File: config.mk
export PLATFORM = ihp-sg13g2
export DESIGN_NAME = seq_slice_adder_ctrl
export DESIGN_NICKNAME = d
export VERILOG_FILES = /design/src/rtl/seq_slice_adder_ctrl.sv
export SDC_FILE = /design/constraint.sdc
export NUM_CORES = 1
export LEC_CHECK = 0
export ABC_AREA = 1
export BUFFER_PORTS_ARGS = -buffer_cell sg13g2_buf_2
export CAP_MARGIN = 10
export CORE_ASPECT_RATIO = 0.7
export CORE_UTILIZATION = 44
export CTS_CLUSTER_DIAMETER = 150
export DETAILED_ROUTE_END_ITERATION = 7
export MAX_ROUTING_LAYER = Metal4
export PLACE_DENSITY = 0.71
export SLEW_MARGIN = 0
export SYNTH_ARGS = -nofsm -noshare
export SYNTH_HDL_FRONTEND = slang
export SYNTH_SLANG_ARGS = --single-unit
File: constraint.sdc
create_clock -name clk -period 4.92 [get_ports clk]
set_clock_uncertainty 0.2 [all_clocks]
set_input_delay 0.246 -clock clk [delete_from_list [all_inputs] [get_ports clk]]
set_output_delay 0.246 -clock clk [all_outputs]
set_load 0.02 [all_outputs]
File: src/rtl/seq_slice_adder_ctrl.sv
// Multi-cycle WIDTH-bit adder/subtractor: one SLICE-bit carry-select stage is reused
// across the operand, least-significant slice first, with the carry registered between slices.
module seq_slice_adder_ctrl #(
    parameter int WIDTH = 64,
    parameter int SLICE = 8
) (
    input  logic             clk,
    input  logic             rst_n,
    input  logic             in_valid,
    output logic             in_ready,
    input  logic [WIDTH-1:0] A,
    input  logic [WIDTH-1:0] B,
    input  logic             Cin,
    input  logic             sub,
    output logic             out_valid,
    input  logic             out_ready,
    output logic [WIDTH-1:0] S,
    output logic             Cout
);

    localparam int NSLICE = WIDTH / SLICE;
    localparam int IDXW   = (NSLICE > 1) ? $clog2(NSLICE) : 1;
    localparam logic [WIDTH-1:0] SLICE_MASK = WIDTH'({SLICE{1'b1}});
    localparam logic [IDXW-1:0]  LAST_IDX   = IDXW'(NSLICE - 1);

    typedef enum logic [1:0] {
        IDLE = 2'd0,
        RUN  = 2'd1,
        DONE = 2'd2
    } state_t;

    state_t           state_q;
    logic [WIDTH-1:0] op_a_q;
    logic [WIDTH-1:0] op_b_q;
    logic [WIDTH-1:0] s_q;
    logic [IDXW-1:0]  idx_q;
    logic             carry_q;
    logic             cout_q;
    logic             in_ready_q;
    logic             out_valid_q;

    logic [31:0]      shamt;
    logic [SLICE-1:0] a_sl;
    logic [SLICE-1:0] b_sl;
    logic [SLICE-1:0] slice_s;
    logic [SLICE:0]   sum0;
    logic [SLICE:0]   sum1;
    logic             carry_d;
    logic [WIDTH-1:0] s_d;

    // Carry-select stage: both carry-in cases are summed, the registered carry picks one.
    // NOTE: every signal here is assigned on every pass, so no latch can be inferred.
    always_comb begin
        shamt   = 32'(idx_q) * 32'(SLICE);
        a_sl    = SLICE'(op_a_q >> shamt);
        b_sl    = SLICE'(op_b_q >> shamt);
        sum0    = {1'b0, a_sl} + {1'b0, b_sl};
        sum1    = {1'b0, a_sl} + {1'b0, b_sl} + (SLICE + 1)'(1);
        {carry_d, slice_s} = carry_q ? sum1 : sum0;
        s_d     = (s_q & ~(SLICE_MASK << shamt)) | (WIDTH'(slice_s) << shamt);
    end

    // NOTE: sequential state uses non-blocking assignments only, so every register
    // samples the pre-edge values regardless of statement order.
    always_ff @(posedge clk or negedge rst_n) begin
        if (!rst_n) begin
            state_q     <= IDLE;
            op_a_q      <= '0;
            op_b_q      <= '0;
            s_q         <= '0;
            idx_q       <= '0;
            carry_q     <= 1'b0;
            cout_q      <= 1'b0;
            in_ready_q  <= 1'b1;
            out_valid_q <= 1'b0;
        end else begin
            case (state_q)
                IDLE: begin
                    if (in_valid) begin
                        // Subtraction is A + ~B + ~Cin, so the borrow-in is inverted too.
                        op_a_q     <= A;
                        op_b_q     <= sub ? ~B : B;
                        carry_q    <= sub ? ~Cin : Cin;
                        idx_q      <= '0;
                        s_q        <= '0;
                        in_ready_q <= 1'b0;
                        state_q    <= RUN;
                    end
                end
                RUN: begin
                    s_q     <= s_d;
                    carry_q <= carry_d;
                    if (idx_q == LAST_IDX) begin
                        cout_q      <= carry_d;
                        out_valid_q <= 1'b1;
                        state_q     <= DONE;
                    end else begin
                        idx_q <= idx_q + IDXW'(1);
                    end
                end
                DONE: begin
                    if (out_ready) begin
                        out_valid_q <= 1'b0;
                        in_ready_q  <= 1'b1;
                        state_q     <= IDLE;
                    end
                end
                default: begin
                    state_q <= IDLE;
                end
            endcase
        end
    end

    assign in_ready  = in_ready_q;
    assign out_valid = out_valid_q;
    assign S         = s_q;
    assign Cout      = cout_q;

endmodule

File: ihp-sg13g2_excerpts/config.mk
# From ihp-sg13g2/config.mk (excerpt)
# The design's config.mk overrides what is set with ?=.
export DONT_USE_CELLS += \
sg13g2_lgcp_1 \
sg13g2_sighold \
sg13g2_slgcp_1 \
sg13g2_dfrbp_2
export IO_PLACER_V ?= Metal2
export IO_PLACER_H ?= Metal3
export MIN_ROUTING_LAYER    ?= Metal2
export MAX_ROUTING_LAYER    ?= Metal5
File: ihp-sg13g2_excerpts/tech.lef
# From ihp-sg13g2/lef/sg13g2_tech.lef (excerpt)
LAYER Metal2
  TYPE ROUTING ;
  DIRECTION VERTICAL ;
  PITCH 0.48 ;
  WIDTH 0.20 ;
END Metal2
LAYER Metal3
  TYPE ROUTING ;
  DIRECTION HORIZONTAL ;
  PITCH 0.42 ;
  WIDTH 0.20 ;
END Metal3
LAYER Metal4
  TYPE ROUTING ;
  DIRECTION VERTICAL ;
  PITCH 0.48 ;
  WIDTH 0.20 ;
END Metal4
LAYER Metal5
  TYPE ROUTING ;
  DIRECTION HORIZONTAL ;
  PITCH 0.42 ;
  WIDTH 0.20 ;
END Metal5
# From ihp-sg13g2/lef/sg13g2_stdcell.lef (excerpt)
SITE CoreSite
  CLASS CORE ;
  SIZE 0.48 BY 3.78 ;
END CoreSite
File: ihp-sg13g2_excerpts/setRC.tcl
# From ihp-sg13g2/setRC.tcl (excerpt)
# Resistance in kohm and capacitance in pF, per um of wire. Final timing uses extracted values instead.
set_layer_rc -layer Metal2 -resistance 2.53519E-03 -capacitance 1.69121E-04
set_layer_rc -layer Metal3 -resistance 1.54329E-03 -capacitance 1.82832E-04
set_layer_rc -layer Metal4 -resistance 6.31424E-04 -capacitance 1.66454E-04
set_layer_rc -layer Metal5 -resistance 6.84051E-04 -capacitance 8.57431E-05
set_wire_rc -signal -resistance 2.07259E-03 -capacitance 1.73072E-04
set_wire_rc -clock -resistance 2.48603E-03 -capacitance 1.44812E-04
File: ihp-sg13g2_excerpts/cells.lib
/* Parts of the Liberty data used for synthesis and timing (excerpt, values as in the source). It
   holds, for a selection of cell families, the type with the most instances after synthesis of the
   first run. It also covers part of the worst setup path after synthesis of the first run. Delay
   tables are given for some arcs of that path, cut to the rows and columns near its slews and
   loads. Of an arc's conditions, only those that set its delay on the path are kept. The other
   tables are samples, cut to their first index points. Everything else is left out. */
/* ihp-sg13g2/lib/sg13g2_stdcell_typ_1p20V_25C.lib */
library (sg13g2_stdcell_typ_1p20V_25C) {
  delay_model : table_lookup;
  capacitive_load_unit (1,pf);
  leakage_power_unit : "1pW";
  time_unit : "1ns";
  voltage_unit : "1V";
  input_threshold_pct_fall : 50;
  input_threshold_pct_rise : 50;
  nom_temperature : 25;
  nom_voltage : 1.2;
  output_threshold_pct_fall : 50;
  output_threshold_pct_rise : 50;
  slew_lower_threshold_pct_fall : 20;
  slew_lower_threshold_pct_rise : 20;
  slew_upper_threshold_pct_fall : 80;
  slew_upper_threshold_pct_rise : 80;
  operating_conditions (sg13g2_stdcell_typ_1p20V_25C) {
    process : 1;
    temperature : 25;
    voltage : 1.2;
  }
  power_lut_template (POWER_7x7ds1) {
    variable_1 : input_transition_time;
    variable_2 : total_output_net_capacitance;
  }
  lu_table_template (TIMING_DELAY_7x7ds1) {
    variable_1 : input_net_transition;
    variable_2 : total_output_net_capacitance;
  }
  power_lut_template (passive_POWER_7x1ds1) {
    variable_1 : input_transition_time;
  }
  cell (sg13g2_a21oi_1) {
    area : 9.072;
    cell_leakage_power : 114.477;
    pin (Y) {
      direction : "output";
      function : "!((A1*A2)+B1)";
    }
    pin (A1) {
      direction : "input";
      capacitance : 0.00301392;
      rise_capacitance : 0.00298592;
      fall_capacitance : 0.00304192;
    }
    pin (A2) {
      direction : "input";
      capacitance : 0.00304949;
      rise_capacitance : 0.00309582;
      fall_capacitance : 0.00300316;
    }
    pin (B1) {
      direction : "input";
      capacitance : 0.00287829;
      rise_capacitance : 0.0029488;
      fall_capacitance : 0.00280779;
    }
  }
  cell (sg13g2_buf_8) {
    area : 23.5872;
    pin (X) {
      direction : "output";
      function : "A";
      timing () {
        related_pin : "A";
        timing_sense : positive_unate;
        timing_type : combinational;
        cell_fall (TIMING_DELAY_7x7ds1) {
          index_1 ("0.0186, 0.0966");
          index_2 ("0.001, 0.1872");
          values ( \
            "0.0630408, 0.128584", \
            "0.100198, 0.166951" \
          );
        }
      }
    }
    pin (A) {
      direction : "input";
      capacitance : 0.00856578;
      rise_capacitance : 0.00870885;
      fall_capacitance : 0.00842272;
    }
  }
  cell (sg13g2_dfrbpq_1) {
    area : 48.9888;
    cell_leakage_power : 510.516;
    pin (Q) {
      direction : "output";
      function : "IQ";
    }
    pin (CLK) {
      direction : "input";
      capacitance : 0.00276968;
      rise_capacitance : 0.00296935;
      fall_capacitance : 0.00253673;
      internal_power () {
        rise_power (passive_POWER_7x1ds1) {
          index_1 ("0.0186, 0.0966, 0.174");
          values ( \
            "0.0110468, 0.0106605, 0.0106869" \
          );
        }
      }
    }
    pin (D) {
      direction : "input";
      capacitance : 0.00141962;
      rise_capacitance : 0.00140953;
      fall_capacitance : 0.00142972;
    }
    pin (RESET_B) {
      direction : "input";
      capacitance : 0.00508666;
      rise_capacitance : 0.00509659;
      fall_capacitance : 0.00507838;
    }
    ff (IQ,IQN) {
      clear : "RESET_B'";
      clocked_on : "CLK";
      next_state : "D";
    }
  }
  cell (sg13g2_inv_1) {
    area : 5.4432;
    cell_leakage_power : 63.0032;
    pin (Y) {
      direction : "output";
      function : "!(A)";
      timing () {
        related_pin : "A";
        timing_sense : negative_unate;
        timing_type : combinational;
        cell_fall (TIMING_DELAY_7x7ds1) {
          index_1 ("0.0186, 0.0966");
          index_2 ("0.001, 0.0234, 0.039");
          values ( \
            "0.0198838, 0.0721482, 0.106608", \
            "0.0396842, 0.11785, 0.155482" \
          );
        }
      }
    }
    pin (A) {
      direction : "input";
      capacitance : 0.00286745;
      rise_capacitance : 0.0029192;
      fall_capacitance : 0.00281571;
    }
  }
  cell (sg13g2_nand2_1) {
    area : 7.2576;
    cell_leakage_power : 81.2456;
    pin (Y) {
      direction : "output";
      function : "!(A*B)";
    }
    pin (A) {
      direction : "input";
      capacitance : 0.00288593;
      rise_capacitance : 0.00292764;
      fall_capacitance : 0.00284422;
    }
    pin (B) {
      direction : "input";
      capacitance : 0.00297812;
      rise_capacitance : 0.00309603;
      fall_capacitance : 0.0028602;
    }
  }
  cell (sg13g2_nor2_2) {
    area : 10.8864;
    pin (Y) {
      direction : "output";
      function : "!(A+B)";
      timing () {
        related_pin : "B";
        timing_sense : negative_unate;
        timing_type : combinational;
        cell_rise (TIMING_DELAY_7x7ds1) {
          index_1 ("0.0186, 0.0966");
          index_2 ("0.001, 0.0234, 0.039");
          values ( \
            "0.0310609, 0.0993172, 0.144975", \
            "0.0515849, 0.133242, 0.179925" \
          );
        }
      }
    }
    pin (A) {
      direction : "input";
      capacitance : 0.00580332;
      rise_capacitance : 0.0057576;
      fall_capacitance : 0.00584904;
    }
    pin (B) {
      direction : "input";
      capacitance : 0.00560432;
      rise_capacitance : 0.00575112;
      fall_capacitance : 0.00545751;
    }
  }
  cell (sg13g2_o21ai_1) {
    area : 9.072;
    cell_leakage_power : 126.64;
    pin (Y) {
      direction : "output";
      function : "!((A1+A2)*B1)";
      timing () {
        related_pin : "B1";
        timing_sense : negative_unate;
        timing_type : combinational;
        when : "(!A1 * A2)";
        cell_rise (TIMING_DELAY_7x7ds1) {
          index_1 ("0.0186, 0.0966");
          index_2 ("0.001, 0.0234");
          values ( \
            "0.0262113, 0.103863", \
            "0.049992, 0.147256" \
          );
        }
      }
      internal_power () {
        related_pin : "B1";
        rise_power (POWER_7x7ds1) {
          index_1 ("0.0186, 0.0966");
          index_2 ("0.001, 0.0234");
          values ( \
            "0.00172614, 0.00224959", \
            "0.00156982, 0.00200902" \
          );
        }
      }
    }
    pin (A1) {
      direction : "input";
      capacitance : 0.00337155;
      rise_capacitance : 0.00346418;
      fall_capacitance : 0.00327892;
    }
    pin (A2) {
      direction : "input";
      capacitance : 0.0033406;
      rise_capacitance : 0.00352754;
      fall_capacitance : 0.00315366;
    }
    pin (B1) {
      direction : "input";
      capacitance : 0.00320963;
      rise_capacitance : 0.00329962;
      fall_capacitance : 0.00311964;
    }
  }
  cell (sg13g2_xnor2_1) {
    area : 14.5152;
    pin (Y) {
      direction : "output";
      function : "!(A^B)";
      timing () {
        related_pin : "A";
        timing_sense : non_unate;
        timing_type : combinational;
        cell_rise (TIMING_DELAY_7x7ds1) {
          index_1 ("0.0186, 0.0966");
          index_2 ("0.001, 0.0234, 0.039, 0.0648");
          values ( \
            "0.0543961, 0.186415, 0.276347, 0.425112", \
            "0.0819378, 0.218583, 0.308879, 0.457737" \
          );
        }
      }
    }
    pin (A) {
      direction : "input";
      capacitance : 0.00562179;
      rise_capacitance : 0.00565498;
      fall_capacitance : 0.0055886;
    }
    pin (B) {
      direction : "input";
      capacitance : 0.00508831;
      rise_capacitance : 0.00510961;
      fall_capacitance : 0.00506701;
    }
  }
}
### Use of the excerpt's cells after synthesis of the first run

Instances and area:

| library cell | number | area of all instances (sq um) |
|---|---|---|
| dfrbpq_1 | 201 | 9846.7 |
| o21ai_1 | 148 | 1342.7 |
| nand2_1 | 143 | 1037.8 |
| a21oi_1 | 103 | 934.4 |
| inv_1 | 93 | 506.2 |
| xnor2_1 | 61 | 885.4 |
| nor2_2 | 7 | 76.2 |
| buf_8 | 6 | 141.5 |
| types not in the excerpt (24) | 311 | 3584.1 |
| total | 1073 | 18355.1 |

### Slew, load and delay along the worst setup path after synthesis of the first run

Ideal clock, no wire load.

| launch | value |
|---|---|
| path kind | reg-to-reg |
| clock arrival at the launching flip-flop | 0.0000 ns |

Arc by arc:

| library cell | arc | edge in and out | slew at the input (ns) | fanout | output load (pF) | arc delay (ns) | output arrival (ns) |
|---|---|---|---|---|---|---|---|
| dfrbpq_1 | CLK -> Q | rise -> rise | 0.0000 | 3 | 0.0202 | 0.2033 | 0.2033 |
| buf_8 | A -> X | rise -> rise | 0.0910 | 10 | 0.0366 | 0.1051 | 0.3084 |
| nand2_2 | B -> Y | rise -> fall | 0.0346 | 1 | 0.0084 | 0.0550 | 0.3634 |
| buf_8 | A -> X | fall -> fall | 0.0392 | 9 | 0.0456 | 0.0887 | 0.4521 |
| nor2b_1 | A -> Y | fall -> rise | 0.0331 | 1 | 0.0030 | 0.0513 | 0.5034 |
| a21oi_1 | B1 -> Y | rise -> fall | 0.0462 | 1 | 0.0029 | 0.0350 | 0.5384 |
| nand2_1 | B -> Y | fall -> rise | 0.0480 | 1 | 0.0031 | 0.0428 | 0.5812 |
| nand2_1 | B -> Y | rise -> fall | 0.0319 | 2 | 0.0115 | 0.0840 | 0.6652 |
| xor2_1 | A -> X | fall -> rise | 0.0774 | 3 | 0.0111 | 0.1415 | 0.8066 |
| nand2_1 | A -> Y | rise -> fall | 0.1218 | 1 | 0.0055 | 0.0810 | 0.8876 |
| nor2_2 | B -> Y | fall -> rise | 0.0610 | 2 | 0.0084 | 0.0671 | 0.9547 |
| nor2b_2 | B_N -> Y | rise -> rise | 0.0594 | 2 | 0.0086 | 0.1208 | 1.0756 |
| inv_1 | A -> Y | rise -> fall | 0.0654 | 1 | 0.0058 | 0.0464 | 1.1220 |
| nor2_2 | A -> Y | fall -> rise | 0.0331 | 2 | 0.0084 | 0.0662 | 1.1882 |
| nor2b_2 | B_N -> Y | rise -> rise | 0.0640 | 2 | 0.0114 | 0.1314 | 1.3196 |
| nand2b_2 | B -> Y | rise -> fall | 0.0758 | 3 | 0.0109 | 0.0680 | 1.3876 |
| xnor2_1 | A -> Y | fall -> rise | 0.0543 | 8 | 0.0276 | 0.2255 | 1.6131 |
| o21ai_1 | A2 -> Y | rise -> fall | 0.2580 | 1 | 0.0031 | 0.0966 | 1.7097 |
| o21ai_1 | B1 -> Y | fall -> rise | 0.0589 | 1 | 0.0014 | 0.0401 | 1.7498 |

| end of the path | value |
|---|---|
| data arrival time | 1.7498 ns |
| data required time | 4.5899 ns |
| slack | 2.8401 ns |

==> results of run 1 <==
## layout by cell type, fill, tap and decap left out, drive strengths merged
master       netlist  final
a22oi             31     31
o21ai            148    148
xnor2             61     61
and3               1      1
xor2              23     23
buf               67    354
nor3               3      3
nand3             23     23
dfrbpq           201    201
nor2              64     64
a21o               3      3
nand4              2      2
dlygate4sd3        0    124
mux2              65     65
and2               3      3
inv               98     99
nor2b             10     10
a221oi             8      8
nand2            154    154
or2                2      2
nand2b             3      3
a21oi            103    103
## per-stage QoR
step / std cells / area (µm²) / hold slack [ns] / setup WS (ns) / util (%)
after floorplan: 1073 / 18400 / 0.0676 / 2.84 / -
after global placement: 1326 / 20400 / 0.0808 / 2.04 / 50.2
after detailed placement: 1326 / 20400 / 0.0809 / 1.94 / 50.2
after CTS: 1485 / 23800 / 0.000299 / 1.92 / 58.8
after global routing: 1485 / 23800 / 0.00150 / 1.59 / 58.8
final: 1485 / 23800 / 0.00160 / 1.94 / 58.8
## sequential cells by signal, summed over array words and instances (netlist names)
name,flops
S,64
op_a_q,64
op_b_q,64
idx_q,3
state_q,2
Cout,1
carry_q,1
in_ready,1
out_valid,1
## path summary, 6_finish.rpt
| path | start | to | slack, ns | depth (start not counted) |
|---|---|---|---|---|
| min in group clk | B[1] | op_b_q[1] | 0.01 | 3 |
| worst max register to register | idx_q[1] | S[14] | 1.94 | 19 |
| max in group asynchronous | rst_n | S[26] | 3.36 | 6 |
| worst min-delay path | rst_n | op_b_q[25] | 0.002 | 1 |
| worst max-delay path | idx_q[1] | S[14] | 1.94 | 19 |
| worst min register to register | op_b_q[8] | op_b_q[8] | 0.09 | 2 |
## worst register-to-register path, stage delays in order (launching register included)
cell	delay, ns
dfrbpq_1	0.22
buf_1	0.20
nand2_2	0.15
inv_8	0.06
buf_1	0.17
buf_1	0.21
a21oi_1	0.10
nand2_1	0.05
nand2_1	0.09
xor2_1	0.16
nand2_1	0.09
nor2_2	0.08
nor2b_2	0.13
inv_1	0.05
nor2_2	0.07
nor2b_2	0.14
nand2b_2	0.08
xnor2_1	0.38
o21ai_1	0.13
o21ai_1	0.06
## logic make-up (layout without fill, tap and decap cells)
kind of cell,Yosys count,in the layout,share of synthesized area [%]
DFF,201,201,53.6
AOI/OAI and AO/OA,293,293,15.1
buffers and inverters,165,577,6.80
muxes,65,65,6.43
xor gates and xnor gates,84,84,6.64
and+or+nand+nor,265,265,11.4
## timing repair
action | 4_1_cts | 5_1_grt
hold buffers | 124 | 0
setup endpoints to repair | 0 | 0
setup buffers | 0 | 0
hold endpoints to repair | 124 | 0
## routing by layer
layer   track usage, %  routed length [µm]  vias up
Metal4           0.196                 964        0
Metal1               -                   -     4554
Metal3            18.3               22100      172
Metal5               -                   0        -
Metal2            22.6               21800     3999
## final cells by class
cell class,count,share of cell area [%]
Sequential cell,201,41.3
Inverter,98,2.40
Timing Repair Buffer,444,19.8
Clock buffer,34,6.02
Clock inverter,1,0.0228
Multi-Input combinational cell,707,30.5
==> metrics.cfg, run 1 <==
[status]
outcome = finished, final reports clean

[placed_design]
dp_hpwl_um = 33700
place_congestion = 0.672
io_buffers = 200

[routing]
detail-route-antenna-nets = 0
vias = 8725
drtIter0Drc = 440
wl_um = 44900
avgRoutedWirePerCell_um = 30.2
vias_per_cell = 5.88
drc = 0
firstDrtPassIters = 4

[sta]
setup-tns-final_ns = 0
finalCriticalPeriod_ns = 2.98
clock.fmax_mhz = 336
setup_viol = 0
fanout_violations = 0
rsz0062_at_grt = no
hold_viol_final = 0
drv_slew = 0
tightest_slew_ns = 0.726
post-route-period-util_pct = 60.6
max_slew_margin_pct = 71.1

[layout]
area_delta_synth_final_pct = 29.8
nFillCells = 2084
nets = 1617
diodes = 0
multiInputGateArea_mm2 = 0.00726
seqCellArea_mm2 = 0.00985
drive_gt1_share_pct = 17.5

[grt]
grt_use_total_pct = 14.0
grt_pass1_wl_um = 68100
antenna_found_initial = 0
overflow = 0
grt_pass1_vias = 9395
grt_start_max_net_pins = 9

[synthesis]
netlist_area_mm2 = 0.0184
synth_seq_cells = 201
synth_nets = 1207
yosysMostFrequentCell = dfrbpq_1
ys_warn_count = 1
ys_top_cells_by_count = dfrbpq_1 (201), o21ai_1 (148), nand2_1 (143)
yosysSeqAreaShare_pct = 53.6
syn_avg_cell_area_um2 = 17.1
synth_top_area_share_pct = 53.6
synthCells = 1073
yosys_most_used_dff = dfrbpq_1
yosys.area.top_type = dfrbpq_1
ys_top_cells_by_area = dfrbpq_1 (54%), o21ai_1 (7.3%), mux2_1 (6.4%), nand2_1 (5.7%), a21oi_1 (5.1%)
ys_types = 32

[clocking]
clock_latency_ns = 0.30
cts_buffers = 31
cts-root-buf = buf_8
htree_levels = 2
ctsResizeCount = 0
cts_tree = done
clk_pin_slew_worst_paths_ns = 0.03
cts.sinks = 201
clk_path_buf_depth = 3

[flow_run]
maxCapViolations = 0

[floorplanning]
die_y_um = 206
initial_utilization_pct = 45.3
die_area_mm2 = 0.0575
die_w_um = 279
core-area_mm2 = 0.0406
io_pins = 201
num_rows = 44
tap-cell-count = 0

[setup_path]
critPathKind = flop to flop
arrival_ns = 2.93
worstPathRequired_ns = 4.87
worst_path_max_delay_cell = xnor2_1
path_delay_family = simple AND/OR/NAND/NOR gates
cp-start-kind = flop
crit_buf_inv = 5
cp-end-kind = flop
cpPeakStageDelay_ns = 0.38
path_cells = buf_1 -> nand2_2 -> inv_8 -> buf_1 -> buf_1 -> a21oi_1 -> nand2_1 -> nand2_1 -> xor2_1 -> nand2_1 -> nor2_2 -> nor2b_2 -> inv_1 -> nor2_2 -> nor2b_2 -> nand2b_2 -> xnor2_1 -> o21ai_1 -> o21ai_1
worstPathMaxFanout = 8

[worst_hold_path]
hold_class = input port to asynchronous set/reset pin

Power of run 1 is left out: the tool's default activity adds up to more than one toggle a clock period on the data nets, which glitch-free logic cannot reach.
==> inputs of run 2 (changes only) <==
Settings changed: ABC_AREA 1 to 0.
Clock period 4.92 ns to 3.1 ns, I/O delays scaled along.
==> metrics.cfg, run 2 <==
[worst_hold_path]
hold_class = input port to flop

[floorplanning]
initial_utilization_pct = 44.8  ; -0.44 points
io_pins = 201  ; unchanged
die_w_um = 277  ; -0.94%
die_y_um = 204  ; -0.89%
num_rows = 44  ; unchanged
tap-cell-count = 0  ; unchanged
die_area_mm2 = 0.0564  ; -1.8%
core-area_mm2 = 0.0401  ; -1.2%

[grt]
overflow = 0  ; unchanged
grt_start_max_net_pins = 9  ; unchanged
grt_pass1_wl_um = 61100  ; -10%
grt_use_total_pct = 12.8  ; -1.2 points
antenna_found_initial = 0  ; unchanged
grt_pass1_vias = 8520  ; -9.3%

[placed_design]
place_congestion = 0.674  ; +0.25%
placed_cells = 1109  ; -16%
io_buffers = 200  ; unchanged
dpl-instance-area_mm2 = 0.0198  ; -2.7%
dp_hpwl_um = 30300  ; -10%

[layout]
seqCellArea_mm2 = 0.00985  ; unchanged
postLayoutCoreUtil_pct = 58.5  ; -0.28 points
layout_common_cells = buf_2 (208), dfrbpq_1 (201), o21ai_1 (154)
fin_cells = 1278  ; -14%
diodes = 0  ; unchanged
multiInputGateArea_mm2 = 0.00731  ; +0.62%
fin_area_mm2 = 0.0234  ; -1.7%
nets = 1410  ; -13%
nFillCells = 1937  ; -7.1%
final_common_cell = buf_2
area_delta_synth_final_pct = 30.5
drive_gt1_share_pct = 19.6  ; +2.1 points

[sta]
finalCriticalPeriod_ns = 2.90  ; -0.0835 ns
tightest_slew_ns = 0.639  ; -0.0865 ns
setup_viol = 0  ; unchanged
fanout_violations = 0  ; unchanged
max_slew_margin_pct = 74.5  ; +3.4 points
rsz0062_at_grt = no
clock.fmax_mhz = 345  ; +2.9%
hold_viol_final = 0  ; unchanged
setup-tns-final_ns = 0  ; unchanged
drv_slew = 0  ; unchanged
post-route-period-util_pct = 93.4  ; +33 points

[clocking]
htree_levels = 2  ; unchanged
cts.sinks = 201  ; unchanged
post-cts-setup-buffers = 0  ; unchanged
cts_tree = done
clock_latency_ns = 0.30  ; about the same
clk_path_buf_depth = 3  ; unchanged
cts_buffers = 31  ; unchanged
clk_pin_slew_worst_paths_ns = 0.03  ; about the same
cts-root-buf = buf_8

[synthesis]
yosys_most_used_dff = dfrbpq_1
synth_seq_cells = 201  ; unchanged
ys_top_cells_by_area = dfrbpq_1 (55%), mux2_1 (8.0%), o21ai_1 (7.8%), mux4_1 (6.8%), xnor2_1 (6.1%)
synthCells = 877  ; -18%
ys_types = 34  ; +6.3%
syn_avg_cell_area_um2 = 20.5  ; +20%
netlist_area_mm2 = 0.0180  ; -2.1%
ys_top_cells_by_count = dfrbpq_1 (201), o21ai_1 (154), nand2_1 (138)
yosys.area.top_type = dfrbpq_1
synth_top_area_share_pct = 54.8  ; +1.2 points
synth_nets = 1011  ; -16%
ys_warn_count = 1  ; unchanged
yosysSeqAreaShare_pct = 54.8  ; +1.2 points
yosysMostFrequentCell = dfrbpq_1

[routing]
drc = 0  ; unchanged
firstDrtPassIters = 4  ; unchanged
vias = 7688  ; -12%
detail-route-antenna-nets = 0  ; unchanged
drtIter0Drc = 352  ; -20%
wl_um = 40400  ; -9.9%
vias_per_cell = 6.02  ; +2.4%
avgRoutedWirePerCell_um = 31.6  ; +4.7%

[setup_path]
worstPathMaxFanout = 8  ; unchanged
arrival_ns = 2.85  ; -0.08 ns
cp-start-kind = flop
critPathKind = flop to flop
cp-end-kind = flop
r2r_slack_ns = 0.20  ; -1.74 ns
worstPathRequired_ns = 3.05  ; -1.82 ns

[flow_run]
maxCapViolations = 0  ; unchanged

[status]
outcome = finished, final reports clean

## run 2: cell type report
type	count	area share, %
clock buffer	34	6.12
clock inverter	1	0.0232
inverter	10	0.232
multi-input combinational	595	31.2
sequential	201	42.0
timing repair buffer	437	20.4
## run 2: worst max-delay path, cell delays in order, from the launching register on
cell and delay, ns:
dfrbpq_1 0.35, buf_2 0.19, mux4_1 0.25, mux2_1 0.20, nor2_2 0.17, or3_1 0.16, nand4_1 0.21, a21o_1 0.19
xnor2_1 0.14, nor2_2 0.09, xnor2_1 0.44, o21ai_1 0.15
## run 2: path summary, 6_finish.rpt
path | to | start | cells past startpoint
setup / recovery | S[47] | idx_q[0] | 11
hold / removal | carry_q | sub | 5
setup reg to reg | S[47] | idx_q[0] | 11
hold reg to reg | S[37] | S[37] | 2
max in group asynchronous | op_b_q[33] | rst_n | 6
min in group asynchronous | S[45] | rst_n | 2
## run 2: what timing repair did
action                                  4_1_cts  5_1_grt
endpoints found under the hold margin       136        0
resized for setup                             0        0
endpoints found under the setup margin        0        0
hold buffers                                134        0
## run 2: cell families after synthesis
family | after synthesis | synth area share (%)
simple gates | 231 | 10.4
flops | 201 | 54.8
compound gates | 170 | 8.75
mux | 112 | 14.9
xor+xnor | 82 | 6.63
buf+inv | 81 | 4.51
## run 2: per-layer routing
| layer | wire length (µm) | global-route usage [%] |
|---|---|---|
| Metal5 | 0 | - |
| Metal4 | 443 | 0.139 |
| Metal3 | 19800 | 16.6 |
| Metal2 | 20200 | 20.7 |
## run 2: through the flow
stage / hold slack [ns] / setup WS (ns)
floorplan: 0.0365 / 0.902
detailed placement: 0.0767 / 0.210
global placement: 0.0714 / 0.283
global route: 0.0551 / 0.0289
CTS: 0.0392 / 0.194
finish: 0.0509 / 0.204
Power of run 2 is left out for the same reason.
==> inputs of run 3 (changes only) <==
Settings changed: BUFFER_PORTS_ARGS -buffer_cell sg13g2_buf_2 to default, DONT_BUFFER_PORTS from default to 1, PLACE_DENSITY 0.71 to 0.65.
==> metrics.cfg, run 3 (synthesized netlist as in run 2, its figures left out) <==
[sta]
worst_slack_ns = 0.236  ; +0.0312 ns
holdWs_ns = -0.176  ; -0.227 ns
setup-tns-final_ns = 0  ; unchanged
setup_viol = 0  ; unchanged
clock.fmax_mhz = 349  ; +1.1%
max_slew_margin_pct = 75.4  ; +0.91 points
rsz0062_at_grt = no
hold_viol_final = 193  ; +193
drv_slew = 0  ; unchanged
tightest_slew_ns = 0.617  ; -0.0227 ns
post-route-period-util_pct = 92.4  ; -1.0 points
finalCriticalPeriod_ns = 2.86  ; -0.0312 ns
fanout_violations = 0  ; unchanged

[routing]
drc = 0  ; unchanged
wl_metal4_um = 597  ; +35%
wl_metal2_um = 20500  ; +1.9%
avgRoutedWirePerCell_um = 35.6  ; +13%
wl_um = 39200  ; -3.1%
detail-route-antenna-nets = 0  ; unchanged
drtIter0Drc = 439  ; +25%
wl_metal3_um = 18100  ; -9.0%
firstDrtPassIters = 4  ; unchanged
vias_per_cell = 6.55  ; +8.8%
vias = 7209  ; -6.2%

[setup_path]
crit_end = S[23]
arrival_ns = 2.82  ; -0.03 ns
crit_buf_inv = 2  ; +1
worst_path_max_delay_cell = xnor2_1
critPathLaunch = idx_q[1]
worstPathRequired_ns = 3.06  ; about the same
crit_cells = 10  ; -1
crit_top_cell = o21ai_1
r2r_start = idx_q[1]
reg2regPathDepth = 10  ; -1
worstPathMaxFanout = 8  ; unchanged
path_delay_family = XOR/XNOR gates
path_cells = buf_2 -> buf_1 -> mux4_1 -> mux2_1 -> xor2_1 -> o21ai_1 -> nor2_1 -> nand4_1 -> xnor2_1 -> o21ai_1
cp-start-kind = flop
r2r-end = S[23]
r2r_slack_ns = 0.24  ; +0.03 ns
cpPeakStageDelay_ns = 0.38  ; -0.06 ns
cp-end-kind = flop
critPathKind = flop to flop

[layout]
fin_area_mm2 = 0.0224  ; -4.4%
diodes = 0  ; unchanged
final_common_cell = dfrbpq_1
nets = 1233  ; -13%
layout_common_cells = dfrbpq_1 (201), dlygate4sd3_1 (199), o21ai_1 (154)
area_delta_synth_final_pct = 24.7
drive_gt1_share_pct = 4.72  ; -15 points

[clocking]
clock_latency_ns = 0.30  ; about the same
cts_tree = done
cts-root-buf = buf_8
htree_levels = 2  ; unchanged
cts.sinks = 201  ; unchanged
clk_pin_slew_worst_paths_ns = 0.03  ; about the same
clk_path_buf_depth = 3  ; unchanged
ctsResizeCount = 0  ; unchanged
cts_buffers = 31  ; unchanged

[placed_design]
dp_hpwl_um = 27100  ; -11%
dp_slack_ns = 0.245  ; +0.0348 ns
place_congestion = 0.659  ; -2.3%
dpl-instance-area_mm2 = 0.0177  ; -11%
io_buffers = 0  ; -100%

[floorplanning]
die_area_mm2 = 0.0564  ; unchanged
die_y_um = 204  ; unchanged
num_rows = 44  ; unchanged
tap-cell-count = 0  ; unchanged
die_w_um = 277  ; unchanged
core-area_mm2 = 0.0401  ; unchanged
io_pins = 201  ; unchanged
initial_utilization_pct = 44.8  ; unchanged

[flow_run]
maxCapViolations = 0  ; unchanged

[grt]
grt_start_max_net_pins = 202  ; +193
overflow = 0  ; unchanged
antenna_found_initial = 0  ; unchanged
grt_pass1_vias = 7609  ; -11%
grt_use_total_pct = 12.3  ; -0.52 points
grt_pass1_wl_um = 57700  ; -5.5%

[status]
violations = negative hold slack
outcome = finished, violations left

[worst_hold_path]
hold_class = input port to asynchronous set/reset pin

## run 3: worst min-delay path by stage
| stage | startpoint | to | slack [ns] | cells after the start |
|---|---|---|---|---|
| global placement | out_ready | state_q[1] | 0.04 | 1 |
| CTS | B[14] | op_b_q[14] | -0.16 | 2 |
| detailed placement | out_ready | state_q[1] | 0.06 | 1 |
| finish | rst_n | S[58] | -0.18 | 0 |
| floorplan | out_ready | state_q[1] | 0.04 | 1 |
| global route | in_valid | idx_q[2] | 0.004 | 3 |
## run 3: what timing repair did
| action | 4_1_cts | 5_1_grt |
|---|---|---|
| hold buffers | 181 | 18 |
| endpoints found under the setup margin | 0 | 0 |
| setup buffers | 0 | 0 |
| endpoints found under the hold margin | 203 | 16 |
## run 3: metal layers
metal   share of wire (%)  GRT usage, %
Metal2                 52          21.6
Metal3                 46          14.5
Metal4                1.5        0.0616
Metal5                  0             -
## run 3: metrics by stage
| step | hold WS, ns | std cells | util, % |
|---|---|---|---|
| finish | -0.176 | 1101 | 55.9 |
| CTS | -0.164 | 1083 | 55.1 |
| floorplan | 0.0365 | 877 | - |
| detailed placement | 0.0552 | 867 | 44.2 |
| global route | 0.00424 | 1101 | 55.9 |
| global placement | 0.0449 | 867 | 44.2 |
## run 3: layout make-up
class,instances,area [µm²]
clock inverter,1,5.44
clock buffer,34,1430
sequential,201,9850
timing repair buffer,260,3750
inverter,10,54.4
multi-input combinational,595,7310
fill,1973,17700
Power of run 3 is left out for the same reason.
